`src/rtl/uart_tx_ctrl.sv`:
```
// UART transmit frame controller: sequences start, data, optional parity and stop
// bits onto TX_OUT, driving an external bit serializer. One clk cycle is one bit time.
module uart_tx_ctrl #(
    parameter int WIDTH = 8
) (
    input  logic             clk,
    input  logic             rst,
    input  logic [WIDTH-1:0] P_DATA,
    input  logic             Data_Valid,
    input  logic             PAR_EN,
    input  logic             PAR_TYP,
    input  logic             ser_data,
    input  logic             ser_done,
    output logic [WIDTH-1:0] ser_p_data,
    output logic             ser_start,
    output logic             ser_en,
    output logic             TX_OUT,
    output logic             Busy
);

    typedef enum logic [2:0] {
        IDLE,
        START,
        DATA,
        PARITY,
        STOP
    } state_t;

    state_t           state;
    logic [WIDTH-1:0] data_reg;
    logic             par_bit;
    logic             par_en_reg;
    logic             accept;

    function automatic logic frame_parity(input logic [WIDTH-1:0] d, input logic odd);
        return odd ? ~^d : ^d;
    endfunction

    // A new frame is taken only from IDLE or during the stop bit (back-to-back)
    assign accept = Data_Valid && ((state == IDLE) || (state == STOP));

    always_ff @(posedge clk or negedge rst) begin
        if (!rst) begin
            state      <= IDLE;
            data_reg   <= '0;
            par_bit    <= 1'b0;
            par_en_reg <= 1'b0;
        end else begin
            if (accept) begin
                data_reg   <= P_DATA;
                par_en_reg <= PAR_EN;
                par_bit    <= frame_parity(P_DATA, PAR_TYP);
            end
            case (state)
                IDLE:    if (Data_Valid) state <= START;
                START:   state <= DATA;
                DATA:    if (ser_done) state <= par_en_reg ? PARITY : STOP;
                PARITY:  state <= STOP;
                STOP:    state <= Data_Valid ? START : IDLE;
                default: state <= IDLE;
            endcase
        end
    end

    assign ser_p_data = data_reg;
    assign ser_start  = (state == START);
    assign ser_en     = (state == DATA);
    assign Busy       = (state != IDLE);

    always_comb begin
        TX_OUT = 1'b1;
        case (state)
            START:   TX_OUT = 1'b0;
            DATA:    TX_OUT = ser_data;
            PARITY:  TX_OUT = par_bit;
            default: TX_OUT = 1'b1;
        endcase
    end

endmodule

```
`config.mk`:
```
export PLATFORM = asap7
export DESIGN_NAME = uart_tx_ctrl
export DESIGN_NICKNAME = d
export VERILOG_FILES = /design/src/rtl/uart_tx_ctrl.sv
export SDC_FILE = /design/constraint.sdc
export NUM_CORES = 1
export LEC_CHECK = 0
export ABC_AREA = 1
export BUFFER_PORTS_ARGS = -buffer_cell BUFx3_ASAP7_75t_R
export CAP_MARGIN = 20
export CORE_UTILIZATION = 55
export CORNER = BC
export DETAILED_ROUTE_END_ITERATION = 8
export GPL_TIMING_DRIVEN = 0
export MAX_ROUTING_LAYER = M5
export PLACE_DENSITY = 0.84
export REMOVE_ABC_BUFFERS = 1
export SETUP_SLACK_MARGIN = 40.0
export SLEW_MARGIN = 20
export SYNTH_ARGS = -nofsm -noshare
export SYNTH_HDL_FRONTEND = slang
export SYNTH_SLANG_ARGS = --single-unit
```
`constraint.sdc`:
```
# times in ps, capacitances in fF
create_clock -name clk -period 380 [get_ports clk]
set_clock_uncertainty 5 [all_clocks]
set_input_delay 38 -clock clk [delete_from_list [all_inputs] [get_ports clk]]
set_output_delay 38 -clock clk [all_outputs]
set_load 1 [all_outputs]
```
# --- Word level (Yosys, flattened, before mapping) ---
# Index checks and enable logic that the tools add are counted.
classes:
  addsub: 0
  n_lt_le_gt_ge: 0
  reduce_logical: 7
  n_bitwise: 0
  n_mul: 0
  n_eq_ne: 6
  shift: 0
  div_mod_pow: 0
  mux: 7
ops:
  columns: ["cell", "n"]
  rows:
  - ["$pmux W3 S5", 1]
  - ["$mux W3", 3]
  - ["$reduce_xnor A8 Y1", 1]
  - ["$reduce_xor A8 Y1", 1]
  - ["$eq A3 B2 Y1 const B", 2]
  - ["$ne A2 B2 Y1 const B", 2]
  - ["$eq A3 B1 Y1 const B", 1]
  - ["$eq A3 B3 Y1 const B", 1]
  - ["$logic_not A3 Y1", 1]
  - ["$pmux W1 S3", 1]
  - ["$reduce_bool A3 Y1", 1]
  - ["$mux W1", 2]
  - ["$reduce_and A2 Y1", 1]
  - ["$logic_and A1 B1 Y1", 1]
  - ["$logic_or A1 B1 Y1", 1]
totals:
  mem_bits_ro: 0
  word_cells: 24
  regBits: 13
  mem_bits_rw: 0
  memories: 0
  out_inout_bits: 12
  latch_bits: 0

# --- Longest topological paths before layout ---
# Gate-level depths: netlist of run 1.
depth:
  depth_word: 3
  depth_mapped: 7
  ltp_nobuf: 7

# --- Worst setup path after synthesis of run 1 ---
# Ideal clock, no wire load.
synth_path:
  path_type: "register -> output"
  start: "reg state[0]"
  end: "out TX_OUT"
  path_slack_ps: 222.7
  path_stages_with_launch: 5
  t_required_ps: 337.0
  t_arrival_ps: 114.3
  path_cell_list: "DFFASRHQNx1 > INVx2 > AND3x1 > INVx1 > AO32x1"
synth_via:
  elab_chain_cells: 2
  elab_cells_between_ends: 4
  classes_between: "eq/ne: 3; mux: 1"
synth_lines:
  columns: ["item", "line", "text"]
  rows:
  - ["start, declared", "29", "state_t state;"]
  - ["start signal, assigned", "57", "DATA: if (ser_done) state <= par_en_reg ? PARITY : STOP;"]
  - ["start signal, assigned", "59", "STOP: state <= Data_Valid ? START : IDLE;"]
  - ["$eq A3 B1 Y1", null, null]
  - ["via ser_start", "15", "output logic ser_start,"]
  - ["$pmux W1 S3", "72", "case (state)"]
  - ["end, declared", "17", "output logic TX_OUT,"]
# The timed path passes the listed nets, and every way through them passes these cells.

# --- Worst setup path in the final report of run 1 ---
layout_path:
  start: "reg state[0]"
  end: "out TX_OUT"
layout_via:
  elab_chain_cells: 2
  elab_cells_between_ends: 4
  classes_between: "eq/ne: 3; mux: 1"
layout_lines:
  columns: ["item", "line"]
  rows:
  - ["$eq A3 B2 Y1 / $eq A3 B1 Y1 (equally long branches)", "72"]
  - ["$pmux W1 S3 (*)", "72"]
# Every way passes the cells marked *; elsewhere a longest branch is shown, timed or not.

==> impl_results.rst, run 1 <==
.. list-table::
   :header-rows: 1

   * - Metric
     - Value
   * - Peak fanout along the critical path
     - 5
   * - Total power after layout
     - approximately 0.00033 W
   * - M4 layer wire length in the routed design
     - 16 µm
   * - Standard cell area after detailed placement
     - 15.35 µm²
   * - Length of the first detailed-routing pass in iterations
     - 2
   * - Routing usage on M2
     - around 12%
   * - Mean Syn Cell Area
     - roughly 0.13 µm²
   * - M4 usage in global routing
     - 2.647%
   * - Type of the setup path with the least slack
     - register to output pin
   * - Ratio of cells with drive above 1 in the final layout
     - approximately 36%
   * - Category of the worst setup path launch point
     - register
   * - Syn Inst Count
     - around 90
   * - R2R Setup Slk
     - around 190 ps
   * - M3 layer wire length in the routed design
     - 94 µm
   * - Via density per instance
     - roughly 5.0
   * - Aggregate global-route resource usage
     - under 10%
   * - Net count, final
     - 145
   * - Power per Cell Area
     - 20540 nW/µm²
   * - Longest individual stage delay on the worst path
     - ~52 ps
   * - Synth top area cells
     - DFFASRHQNx1 (42%), NOR2x1 (8.9%), AO21x1 (7.4%)
   * - Critical path, cell by cell
     - INVx2, AND3x1, INVx1, AO32x1, BUFx3
   * - Count of buffers added by post-CTS timing repair for setup
     - 0
   * - Post-DRT Antenna Nets
     - 0
   * - Detailed Place HPWL
     - 159.8 µm
   * - Final setup fails
     - 0
   * - Area grow syn2layout
     - 34.77%
   * - Warnings from Yosys
     - 1
   * - Synth area leader
     - DFFASRHQNx1
   * - Cell with the biggest individual delay on the critical path
     - DFFASRHQNx1
   * - Post-route standard cell area excluding fillers
     - 15.88 µm²
   * - Number of global-route vias before repair
     - slightly above 800
   * - Crit path arrival time
     - approximately 170 ps
   * - Clock transition time at the flip-flop clock pins of the worst setup and hold paths
     - around 18 ps
   * - Max transition margin
     - 59.66%
   * - Actual transition at the worst max-transition pin
     - around 130 ps
   * - Initial core utilization
     - between 50% and 60%
   * - Most common cell in the netlist
     - INVx1
   * - Setup TNS
     - 0 ps
   * - Required arrival time at the worst endpoint
     - about 340 ps
   * - Static Leak
     - ~8.0 nW
   * - Most used routing layer in global routing
     - M3
   * - Flip-flop count of the largest register after layout
     - 8
   * - Cts bufs inserted
     - 3
   * - Clock Root Buffer
     - BUFx2
   * - M3 track demand over resource in global routing
     - roughly an eighth
   * - Synth top cells by count
     - INVx1 (18), DFFASRHQNx1 (13), NOR2x1 (12), AO21x1 (10)
   * - DRC violations left
     - 0
   * - Area of the die
     - 43.93 µm²
   * - Worst reg-to-reg path cell count
     - 5
   * - Number of sinks driven by the clock tree
     - 13
   * - Endpoint of the lowest-slack register-to-register path
     - state[0]$_DFFE_PN0P_
   * - GRT overflow
     - 0
   * - Max VDD drop
     - 7.605 mV
   * - Register bit total from synthesis
     - 13
   * - Number of vias after detailed routing
     - between 800 and 900
   * - Routability cong.
     - between 0.5 and 0.6
   * - Post-route clock period utilization
     - around 55%
   * - Boundary Pins
     - 27
   * - Setup repair after global routing missed its margin
     - false
   * - Reg-to-Reg Start
     - state[1]$_DFFE_PN0P_
   * - Total length of routed wires
     - between 150 and 200 µm
   * - Count of input and output buffers
     - 26
   * - Num rows
     - 16
   * - First-pass GRT wire length
     - around 330 µm
   * - Cell area after synthesis
     - 11.78 µm²
   * - Yosys top cell area share
     - 41.83%
   * - Fin util
     - 80.07%
   * - Final hold violation count
     - 0
   * - Final antenna diode count
     - 0
   * - Run status
     - finished clean
   * - Routed length per instance
     - ~1.2 µm
   * - Final slew viol count
     - 0
   * - Number of buffers between clock root and the deepest sink
     - 2
   * - Number of distinct library cells after synthesis
     - 24
   * - Upper clock frequency limit
     - about 4800 MHz
   * - Prevailing post-synth register cell
     - DFFASRHQNx1
   * - Number of H-tree levels
     - 1
   * - Number of max-capacitance violations reported
     - 0
   * - FFs w/ async S/R, synth
     - 100.0%
   * - Worst setup EP type
     - output pin
   * - Count of routing violations after the opening detailed-route iteration
     - 19
   * - Core area
     - just under 20 µm²
   * - Shortest period the worst path allows
     - 209.7 ps
   * - Vertical extent of the die
     - approximately 6.6 µm
   * - Total routed wire length on the M2 layer
     - roughly 70 µm
   * - Hold Crit Class
     - input port to asynchronous set/reset pin
   * - Clock latency on the worst-skew pair
     - roughly 31 ps
   * - Die Width
     - around 6.6 µm
   * - Sequential share of the synthesized area
     - about two fifths
   * - Maximum number of pins on one net before global-route repair
     - 21
   * - TritonCTS clock tree
     - done
cell usage in the layout (no fill, tap or decap):
cell / Yosys / final
BUFx3: 1 / 26
INVx1: 18 / 18
DFFASRHQNx1: 13 / 13
TIEHIx1: 1 / 13
NOR2x1: 12 / 12
AO21x1: 10 / 10
INVx2: 4 / 4
NAND2x2: 4 / 4
BUFx2: 1 / 4
NAND2x1: 3 / 3
AOI21x1: 3 / 3
XNOR2x2: 3 / 3
XOR2x1: 3 / 3
AND3x1: 2 / 2
NOR2x2: 1 / 1
AO32x1: 1 / 1
AOI22x1: 1 / 1
OR4x1: 1 / 1
OA21x2: 1 / 1
OA211x2: 1 / 1
NAND3x1: 1 / 1
XOR2x2: 1 / 1
NOR3x1: 1 / 1
OAI21x1: 1 / 1
BUFx12: 0 / 1
worst max-delay path by stage:
| stage | start | end | slack, ps | cells past startpoint |
|---|---|---|---|---|
| finish | state[0]$_DFFE_PN0P_ | TX_OUT | 170 | 5 |
| CTS | state[0]$_DFFE_PN0P_ | TX_OUT | 169 | 5 |
| global route | state[0]$_DFFE_PN0P_ | TX_OUT | 164 | 5 |
| global placement | state[1]$_DFFE_PN0P_ | state[0]$_DFFE_PN0P_ | 190 | 5 |
| floorplan | state[1]$_DFFE_PN0P_ | state[0]$_DFFE_PN0P_ | 200 | 5 |
| detailed placement | state[1]$_DFFE_PN0P_ | state[0]$_DFFE_PN0P_ | 188 | 5 |
metal layers:
layer  vias to the layer above  part of all wire [%]
M4                          14                   8.3
M7                           -                     0
M3                          45                    49
M6                           0                     0
M1                         331                     -
M2                         417                    36
M5                           0                   6.2
repair_timing:
| action | CTS | global route |
|---|---|---|
| setup endpoints to repair | 0 | 0 |
| hold buffers | 1 | 0 |
| gates resized for setup | 0 | 0 |
| hold endpoints to repair | 13 | 0 |
cells by family after synthesis:
group	after synthesis	share of synthesized area [%]
buffers and inverters	24	10.02
other	1	0.3713
XOR/XNOR	7	9.901
AO/OA/AOI/OAI	18	15.47
AND/OR/NAND/NOR	25	22.40
flip-flops	13	41.83
layout make-up:
type,instances,area (µm²)
fill,108,3.951
tap,32,0.9331
multi-input combinational,50,5.628
timing repair buffer,27,2.347
sequential,13,4.928
inverter,22,1.021
clock buffer,4,0.4520
tie,13,0.5686
worst max-delay path: cells and delay by family, from the launching register on:
kind	cells	cell delay (ps)
compound gates	1	22
simple gates	1	23
buf+inv	3	38
flops	1	52
report_power, final:
| part | total (W) | switching (W) | internal (W) |
|---|---|---|---|
| logic | 0.000172 | 0.0000814 | 0.0000909 |
| registers | 0.000108 | 0.0000215 | 0.0000864 |
| clock network | 0.0000459 | 0.0000176 | 0.0000283 |
metrics by stage:
step	hold WS, ps	setup slack, ps	instances
finish	7.553	170.3	161
global route	7.351	164.3	161
CTS	7.750	169.5	161
detailed placement	37.40	187.7	156
global placement	37.34	189.8	156
floorplan	16.10	200.4	98
(Power assumes the default switching activity.)
==> inputs of run 2 (changes only) <==
--- a/config.mk
+++ b/config.mk
@@ -8,12 +8,12 @@
 export ABC_AREA = 1
 export BUFFER_PORTS_ARGS = -buffer_cell BUFx3_ASAP7_75t_R
 export CAP_MARGIN = 20
-export CORE_UTILIZATION = 55
+export CORE_UTILIZATION = 46
 export CORNER = BC
 export DETAILED_ROUTE_END_ITERATION = 8
 export GPL_TIMING_DRIVEN = 0
 export MAX_ROUTING_LAYER = M5
-export PLACE_DENSITY = 0.84
+export PLACE_DENSITY = 0.76
 export REMOVE_ABC_BUFFERS = 1
 export SETUP_SLACK_MARGIN = 40.0
 export SLEW_MARGIN = 20
==> constraint.sdc (replaced) <==
# times in ps, capacitances in fF
create_clock -name clk -period 184 [get_ports clk]
set_clock_uncertainty 5 [all_clocks]
set_input_delay 18.4 -clock clk [delete_from_list [all_inputs] [get_ports clk]]
set_output_delay 18.4 -clock clk [all_outputs]
set_load 1 [all_outputs]
==> impl_results.rst, run 2 (synthesized netlist as in run 1, its figures left out) <==
.. list-table::
   :header-rows: 1

   * - Metric
     - Value
   * - Number of vias after detailed routing
     - 924
   * - Number of sinks driven by the clock tree
     - 13
   * - Category of the worst setup path launch point
     - register
   * - Final setup fails
     - 0
   * - Area of the multi-input gates
     - around 6.3 µm²
   * - Endpoint of the lowest-slack register-to-register path
     - ser_p_data[0]$_DFFE_PN0P_
   * - Combined buffer and inverter count along the critical path
     - 2
   * - Most frequent cells in the layout
     - BUFx3 (36), INVx1 (18), BUFx2 (15), DFFASRHQNx1 (13), TIEHIx1 (13)
   * - Clock transition time at the flip-flop clock pins of the worst setup and hold paths
     - 18 ps
   * - Number of buffers between clock root and the deepest sink
     - 2
   * - Post-route clock period utilization
     - between 90% and 100%
   * - Part of the power in combinational logic
     - a little over three fifths
   * - Final antenna diode count
     - 0
   * - Peak fanout along the critical path
     - 4
   * - Final hold violation count
     - 0
   * - Core area
     - 24.41 µm²
   * - Flip-flop count of the largest register after layout
     - 8
   * - Cell-internal power
     - a little under 0.0005 W
   * - First-pass GRT wire length
     - 411 µm
   * - Num rows
     - 18
   * - Power per Cell Area
     - around 42000 nW/µm²
   * - Type of the setup path with the least slack
     - register to output pin
   * - Net count, final
     - 169
   * - Number of max-capacitance violations reported
     - 0
   * - Aggregate global-route resource usage
     - 8.238%
   * - Critical path, cell by cell
     - INVx2, NAND2x2, AO21x1, AO32x1, BUFx3
   * - Total net switching power
     - slightly above 0.0003 W
   * - Number of global-route vias before repair
     - ~970
   * - Die Width
     - between 7 and 8 µm
   * - Routability cong.
     - 0.5605
   * - Area grow syn2layout
     - 57.42%
   * - GRT overflow
     - 0
   * - Clock latency on the worst-skew pair
     - about 30 ps
   * - Actual transition at the worst max-transition pin
     - approximately 45 ps
   * - TritonCTS clock tree
     - done
   * - Upper clock frequency limit
     - between 5000 and 6000 MHz
   * - Routed length per instance
     - roughly 1.3 µm
   * - Cell with the biggest individual delay on the critical path
     - DFFASRHQNx1
   * - Run status
     - finished clean
   * - Clock power share
     - around 7.9%
   * - M4 layer wire length in the routed design
     - ~22 µm
   * - Detailed Place HPWL
     - ~160 µm
   * - R2R Setup Slk
     - between 10 and 15 ps
   * - Vertical extent of the die
     - roughly 7 µm
   * - Required arrival time at the worst endpoint
     - 161 ps
   * - Cts bufs inserted
     - 3
   * - Shortest period the worst path allows
     - around 180 ps
   * - Worst Slack Setup Final
     - between 5 and 6 ps
   * - Length of the first detailed-routing pass in iterations
     - 3
   * - Standard cell area after detailed placement
     - roughly 15 µm²
   * - Worst slack at placement
     - -7.344 ps
   * - Number of H-tree levels
     - 1
   * - DRC violations left
     - 0
   * - Boundary Pins
     - 27
   * - Critical path origin
     - state[1]$_DFFE_PN0P_
   * - Max VDD drop
     - between 15 and 20 mV
   * - Count of routing violations after the opening detailed-route iteration
     - 16
   * - Count of input and output buffers
     - 26
   * - Post-DRT Antenna Nets
     - 0
   * - Worst hold slack after final layout
     - around 5.6 ps
   * - Switching fraction of total power
     - between 30% and 40%
   * - Critical path endpoint
     - TX_OUT
   * - Fin util
     - about three quarters
   * - Post-route standard cell area excluding fillers
     - approximately 19 µm²
   * - Total area of sequential cells
     - just under 5 µm²
   * - Maximum number of pins on one net before global-route repair
     - 14
   * - Ratio of cells with drive above 1 in the final layout
     - between 50% and 60%
   * - Static Leak
     - roughly 10 nW
   * - Stages on the worst setup path
     - 5
   * - Post-route insts no fill
     - 189
   * - Total routed wire length on the M2 layer
     - 75 µm
   * - Reg-to-Reg Start
     - state[1]$_DFFE_PN0P_
   * - Placed Cells
     - 160
   * - Crit path arrival time
     - approximately 150 ps
   * - Worst reg-to-reg path cell count
     - 7
   * - Area of the die
     - approximately 50 µm²
   * - Via density per instance
     - slightly below 5
   * - Worst setup EP type
     - output pin
   * - Crit path max-delay family
     - flip-flops
   * - Hold Crit Class
     - input port to register
   * - Sequential group share of total power
     - 29.5%
   * - Total length of routed wires
     - approximately 240 µm
   * - Initial core utilization
     - between 40% and 50%
   * - Longest individual stage delay on the worst path
     - between 50 and 60 ps
   * - Final slew viol count
     - 0
   * - Clock Root Buffer
     - BUFx2
   * - Setup repair after global routing missed its margin
     - true
   * - Max transition margin
     - a little under nine tenths
   * - Most common cell after layout, fill and taps aside
     - BUFx3
   * - Fill count
     - roughly 140
   * - M3 layer wire length in the routed design
     - 132 µm
==> run 2: cell types whose count changed in the layout (fill, tap and decap cells not counted), moves of 3 or more <==
cell    previous run  this run
BUFx6f             0         3
NOR2x1            12         4
BUFx2              4        15
NOR2x2             1        10
BUFx3             26        36
==> run 2: worst register-to-register path: stages (launching register included) <==
cell         delay [ps]
DFFASRHQNx1          53
BUFx3                21
NAND2x2              10
BUFx6f               14
NOR2x2               10
BUFx6f               22
NOR2x2               11
AO21x1               12
==> run 2: repair_timing <==
item | CTS | global route
hold buffers | 11 | 0
hold endpoints to repair | 22 | 0
cloned | 1 | 0
setup buffers | 11 | 2
setup endpoints to repair | 17 | 17
gates resized for setup | 3 | 8
pin swaps | 4 | 4
==> run 2: power groups by stage <==
stage | clock, W | combinational [W] | sequential [W]
2_1_floorplan | 0 | 0.000248 | 0.000221
3_3_place_gp | 0 | 0.000354 | 0.000225
3_5_place_dp | 0 | 0.000359 | 0.000225
4_1_cts | 0.0000631 | 0.000461 | 0.000221
5_1_grt | 0.0000657 | 0.000514 | 0.000235
6_report | 0.0000624 | 0.000492 | 0.000232
==> run 2: worst min-delay path by stage <==
stage                                      to  slack [ps]  cells after the start  startpoint
floorplan                 par_bit$_DFFE_PN0P_          -4                      0         rst
global placement    ser_p_data[5]$_DFFE_PN0P_          18                      1         rst
detailed placement  ser_p_data[5]$_DFFE_PN0P_          18                      1         rst
CTS                    par_en_reg$_DFFE_PN0P_           6                      3      PAR_EN
global route           par_en_reg$_DFFE_PN0P_           5                      3      PAR_EN
finish                 par_en_reg$_DFFE_PN0P_           6                      3      PAR_EN
==> run 2: cell type report <==
type	count	share of cell area, %
Clock buffer	4	1.572
Inverter	22	5.503
Multi-Input combinational cell	51	33.96
Sequential cell	13	26.57
Tap cell	36	5.660
Tie cell	13	3.066
Timing Repair Buffer	50	23.66
==> run 2: per-layer routing <==
layer / part of all wire, % / track usage (%)
M2: 31 / 11.87
M7: 0 / -
M4: 9.2 / 2.671
M3: 55 / 14.35
M6: 0 / -
M5: 4.2 / 1.706
==> run 2: metrics by stage <==
stage                      power, W  setup TNS (ps)
after CTS                 0.0007454               0
after global placement    0.0005794          -11.86
after detailed placement  0.0005848          -13.46
after floorplan           0.0004688               0
after global routing      0.0008151               0
final                     0.0007870               0
==> inputs of run 3 (changes only) <==
--- a/config.mk
+++ b/config.mk
@@ -11,7 +11,7 @@
 export CORE_UTILIZATION = 46
 export CORNER = BC
 export DETAILED_ROUTE_END_ITERATION = 8
-export GPL_TIMING_DRIVEN = 0
+export GPL_TIMING_DRIVEN = 1
 export MAX_ROUTING_LAYER = M5
 export PLACE_DENSITY = 0.76
 export REMOVE_ABC_BUFFERS = 1
==> impl_results.rst, run 3 (synthesized netlist as in run 1, its figures left out) <==
.. list-table::
   :header-rows: 1

   * - Metric
     - Value
   * - Setup TNS
     - 0 ps
   * - Worst reg-to-reg path cell count
     - 6
   * - Required arrival time at the worst endpoint
     - around 160 ps
   * - Total net switching power
     - 0.0002955 W
   * - Post-route clock period utilization
     - 96.23%
   * - Switching fraction of total power
     - 37.66%
   * - Final slew viol count
     - 0
   * - Count of routing violations after the opening detailed-route iteration
     - 2
   * - Power per Cell Area
     - 42050 nW/µm²
   * - Number of sinks driven by the clock tree
     - 13
   * - Part of the power in combinational logic
     - between 60% and 70%
   * - Max transition margin
     - about 87%
   * - Routability cong.
     - between 0.5 and 0.6
   * - Worst hold slack after final layout
     - 2.667 ps
   * - Static Leak
     - around 10 nW
   * - Hold Crit Class
     - input port to register
   * - Cell-internal power
     - between 0.0004 and 0.0005 W
   * - Crit path arrival time
     - ~150 ps
   * - Count of input and output buffers
     - 26
   * - Detailed Place HPWL
     - ~160 µm
   * - Ratio of cells with drive above 1 in the final layout
     - around 50%
   * - TritonCTS clock tree
     - done
   * - Number of H-tree levels
     - 1
   * - Run status
     - finished clean
   * - Post-DRT Antenna Nets
     - 0
   * - Total area of sequential cells
     - about 4.9 µm²
   * - Initial core utilization
     - 48.27%
   * - Area of the die
     - between 40 and 50 µm²
   * - Setup repair after global routing missed its margin
     - true
   * - Sequential group share of total power
     - roughly 29%
   * - Maximum number of pins on one net before global-route repair
     - 14
   * - Aggregate global-route resource usage
     - 8.524%
   * - Fin util
     - 76.46%
   * - Clock Root Buffer
     - BUFx2
   * - Vertical extent of the die
     - slightly above 7 µm
   * - Type of the setup path with the least slack
     - register to output pin
   * - DRC violations left
     - 0
   * - Clock latency on the worst-skew pair
     - about 30 ps
   * - Number of buffers between clock root and the deepest sink
     - 2
   * - Crit path max-delay family
     - flip-flops
   * - Total length of routed wires
     - around 240 µm
   * - Net count, final
     - around 170
   * - Peak fanout along the critical path
     - 4
   * - Area of the multi-input gates
     - approximately 6.1 µm²
   * - Worst hold path depth
     - 3
   * - Core area
     - approximately 24 µm²
   * - Critical path, cell by cell
     - INVx2, NAND2x2, AO21x1, AO32x1, BUFx3
   * - Cell with the biggest individual delay on the critical path
     - DFFASRHQNx1
   * - Final hold violation count
     - 0
   * - Worst setup EP type
     - output pin
   * - Cts bufs inserted
     - 3
   * - Routed length per instance
     - about 1.3 µm
   * - Stages on the worst setup path
     - 5
   * - Boundary Pins
     - 27
   * - Final setup fails
     - 0
   * - Max VDD drop
     - around 19 mV
   * - GRT overflow
     - 0
   * - Actual transition at the worst max-transition pin
     - roughly 43 ps
   * - Most frequent cells in the layout
     - BUFx3 (35), INVx1 (18), BUFx2 (15), DFFASRHQNx1 (13), TIEHIx1 (13)
   * - Area grow syn2layout
     - 58.41%
   * - Final antenna diode count
     - 0
   * - Longest individual stage delay on the worst path
     - 52 ps
   * - Fill count
     - around 120
   * - Clock power share
     - roughly 8.0%
   * - Number of global-route vias before repair
     - 1020
   * - Die Width
     - slightly above 7 µm
   * - Via density per instance
     - 5.011
   * - First-pass GRT wire length
     - ~410 µm
   * - Num rows
     - 18
   * - Number of max-capacitance violations reported
     - 0
   * - Number of vias after detailed routing
     - 947
   * - Category of the worst setup path launch point
     - register
   * - Flip-flop count of the largest register after layout
     - 8
   * - Most common cell after layout, fill and taps aside
     - BUFx3
   * - Shortest period the worst path allows
     - between 150 and 200 ps
   * - Clock transition time at the flip-flop clock pins of the worst setup and hold paths
     - 17 ps
   * - Length of the first detailed-routing pass in iterations
     - 2
   * - Combined buffer and inverter count along the critical path
     - 2
   * - Upper clock frequency limit
     - about 5600 MHz
[run 3: worst reg2reg max path, delay by kind of cell, from the launching register on]
kind / cells / stage delay (ps)
compound gates: 2 / 35
buf+inv: 2 / 37
simple gates: 2 / 22
flops: 1 / 52
[run 3: area by class of cell]
type | instances | area share [%]
multi-input cells | 50 | 32.66
flip-flops and latches | 13 | 26.41
repair buffers | 51 | 25.23
well taps | 36 | 5.625
inverters | 22 | 5.469
tie cells | 13 | 3.047
clock buffers | 4 | 1.563
[run 3: power by group through the flow]
stage	clock network (W)	logic [W]	registers (W)
after CTS	0.0000639	0.000471	0.000219
after global routing	0.0000675	0.000516	0.000232
after global placement	0	0.000355	0.000226
final	0.0000625	0.000494	0.000229
after detailed placement	0	0.000359	0.000225
after floorplan	0	0.000248	0.000221
[run 3: routing by layer]
metal	part of all wire, %	vias to the layer above	GRT usage (%)	wire length [µm]
M7	0	-	-	0
M3	52	57	14.48	124
M1	-	378	-	-
M2	32	497	11.87	76
M4	9.7	15	2.421	23
M5	5.5	0	3.072	13
M6	0	0	-	0
[run 3: through the flow]
| stage | cells | setup WS (ps) | power (W) | area, µm² |
|---|---|---|---|---|
| after floorplan | 98 | 4.438 | 0.0004688 | 12.15 |
| after global placement | 161 | 28.31 | 0.0005807 | 15.56 |
| after detailed placement | 161 | 24.99 | 0.0005847 | 15.56 |
| after CTS | 189 | 7.849 | 0.0007540 | 18.24 |
| after global routing | 189 | 1.741 | 0.0008153 | 18.66 |
| final | 189 | 6.929 | 0.0007848 | 18.66 |
[run 3: final timing paths]
path,startpoint,to,slack [ps]
min reg2reg,par_bit$_DFFE_PN0P_,par_bit$_DFFE_PN0P_,48
min in group asynchronous,rst,ser_p_data[5]$_DFFE_PN0P_,6
max,state[1]$_DFFE_PN0P_,TX_OUT,7
max reg2reg,state[1]$_DFFE_PN0P_,state[2]$_DFFE_PN0P_,21
max in group asynchronous,rst,state[2]$_DFFE_PN0P_,157
min,Data_Valid,state[1]$_DFFE_PN0P_,3
[run 3: timing repair]
| action | in CTS | in global routing |
|---|---|---|
| setup endpoints to repair | 17 | 17 |
| gates resized for setup | 10 | 9 |
| hold buffers | 11 | 0 |
| pin swaps | 7 | 3 |
| hold endpoints to repair | 22 | 0 |
| gates cloned | 3 | 0 |
| setup buffers | 10 | 0 |
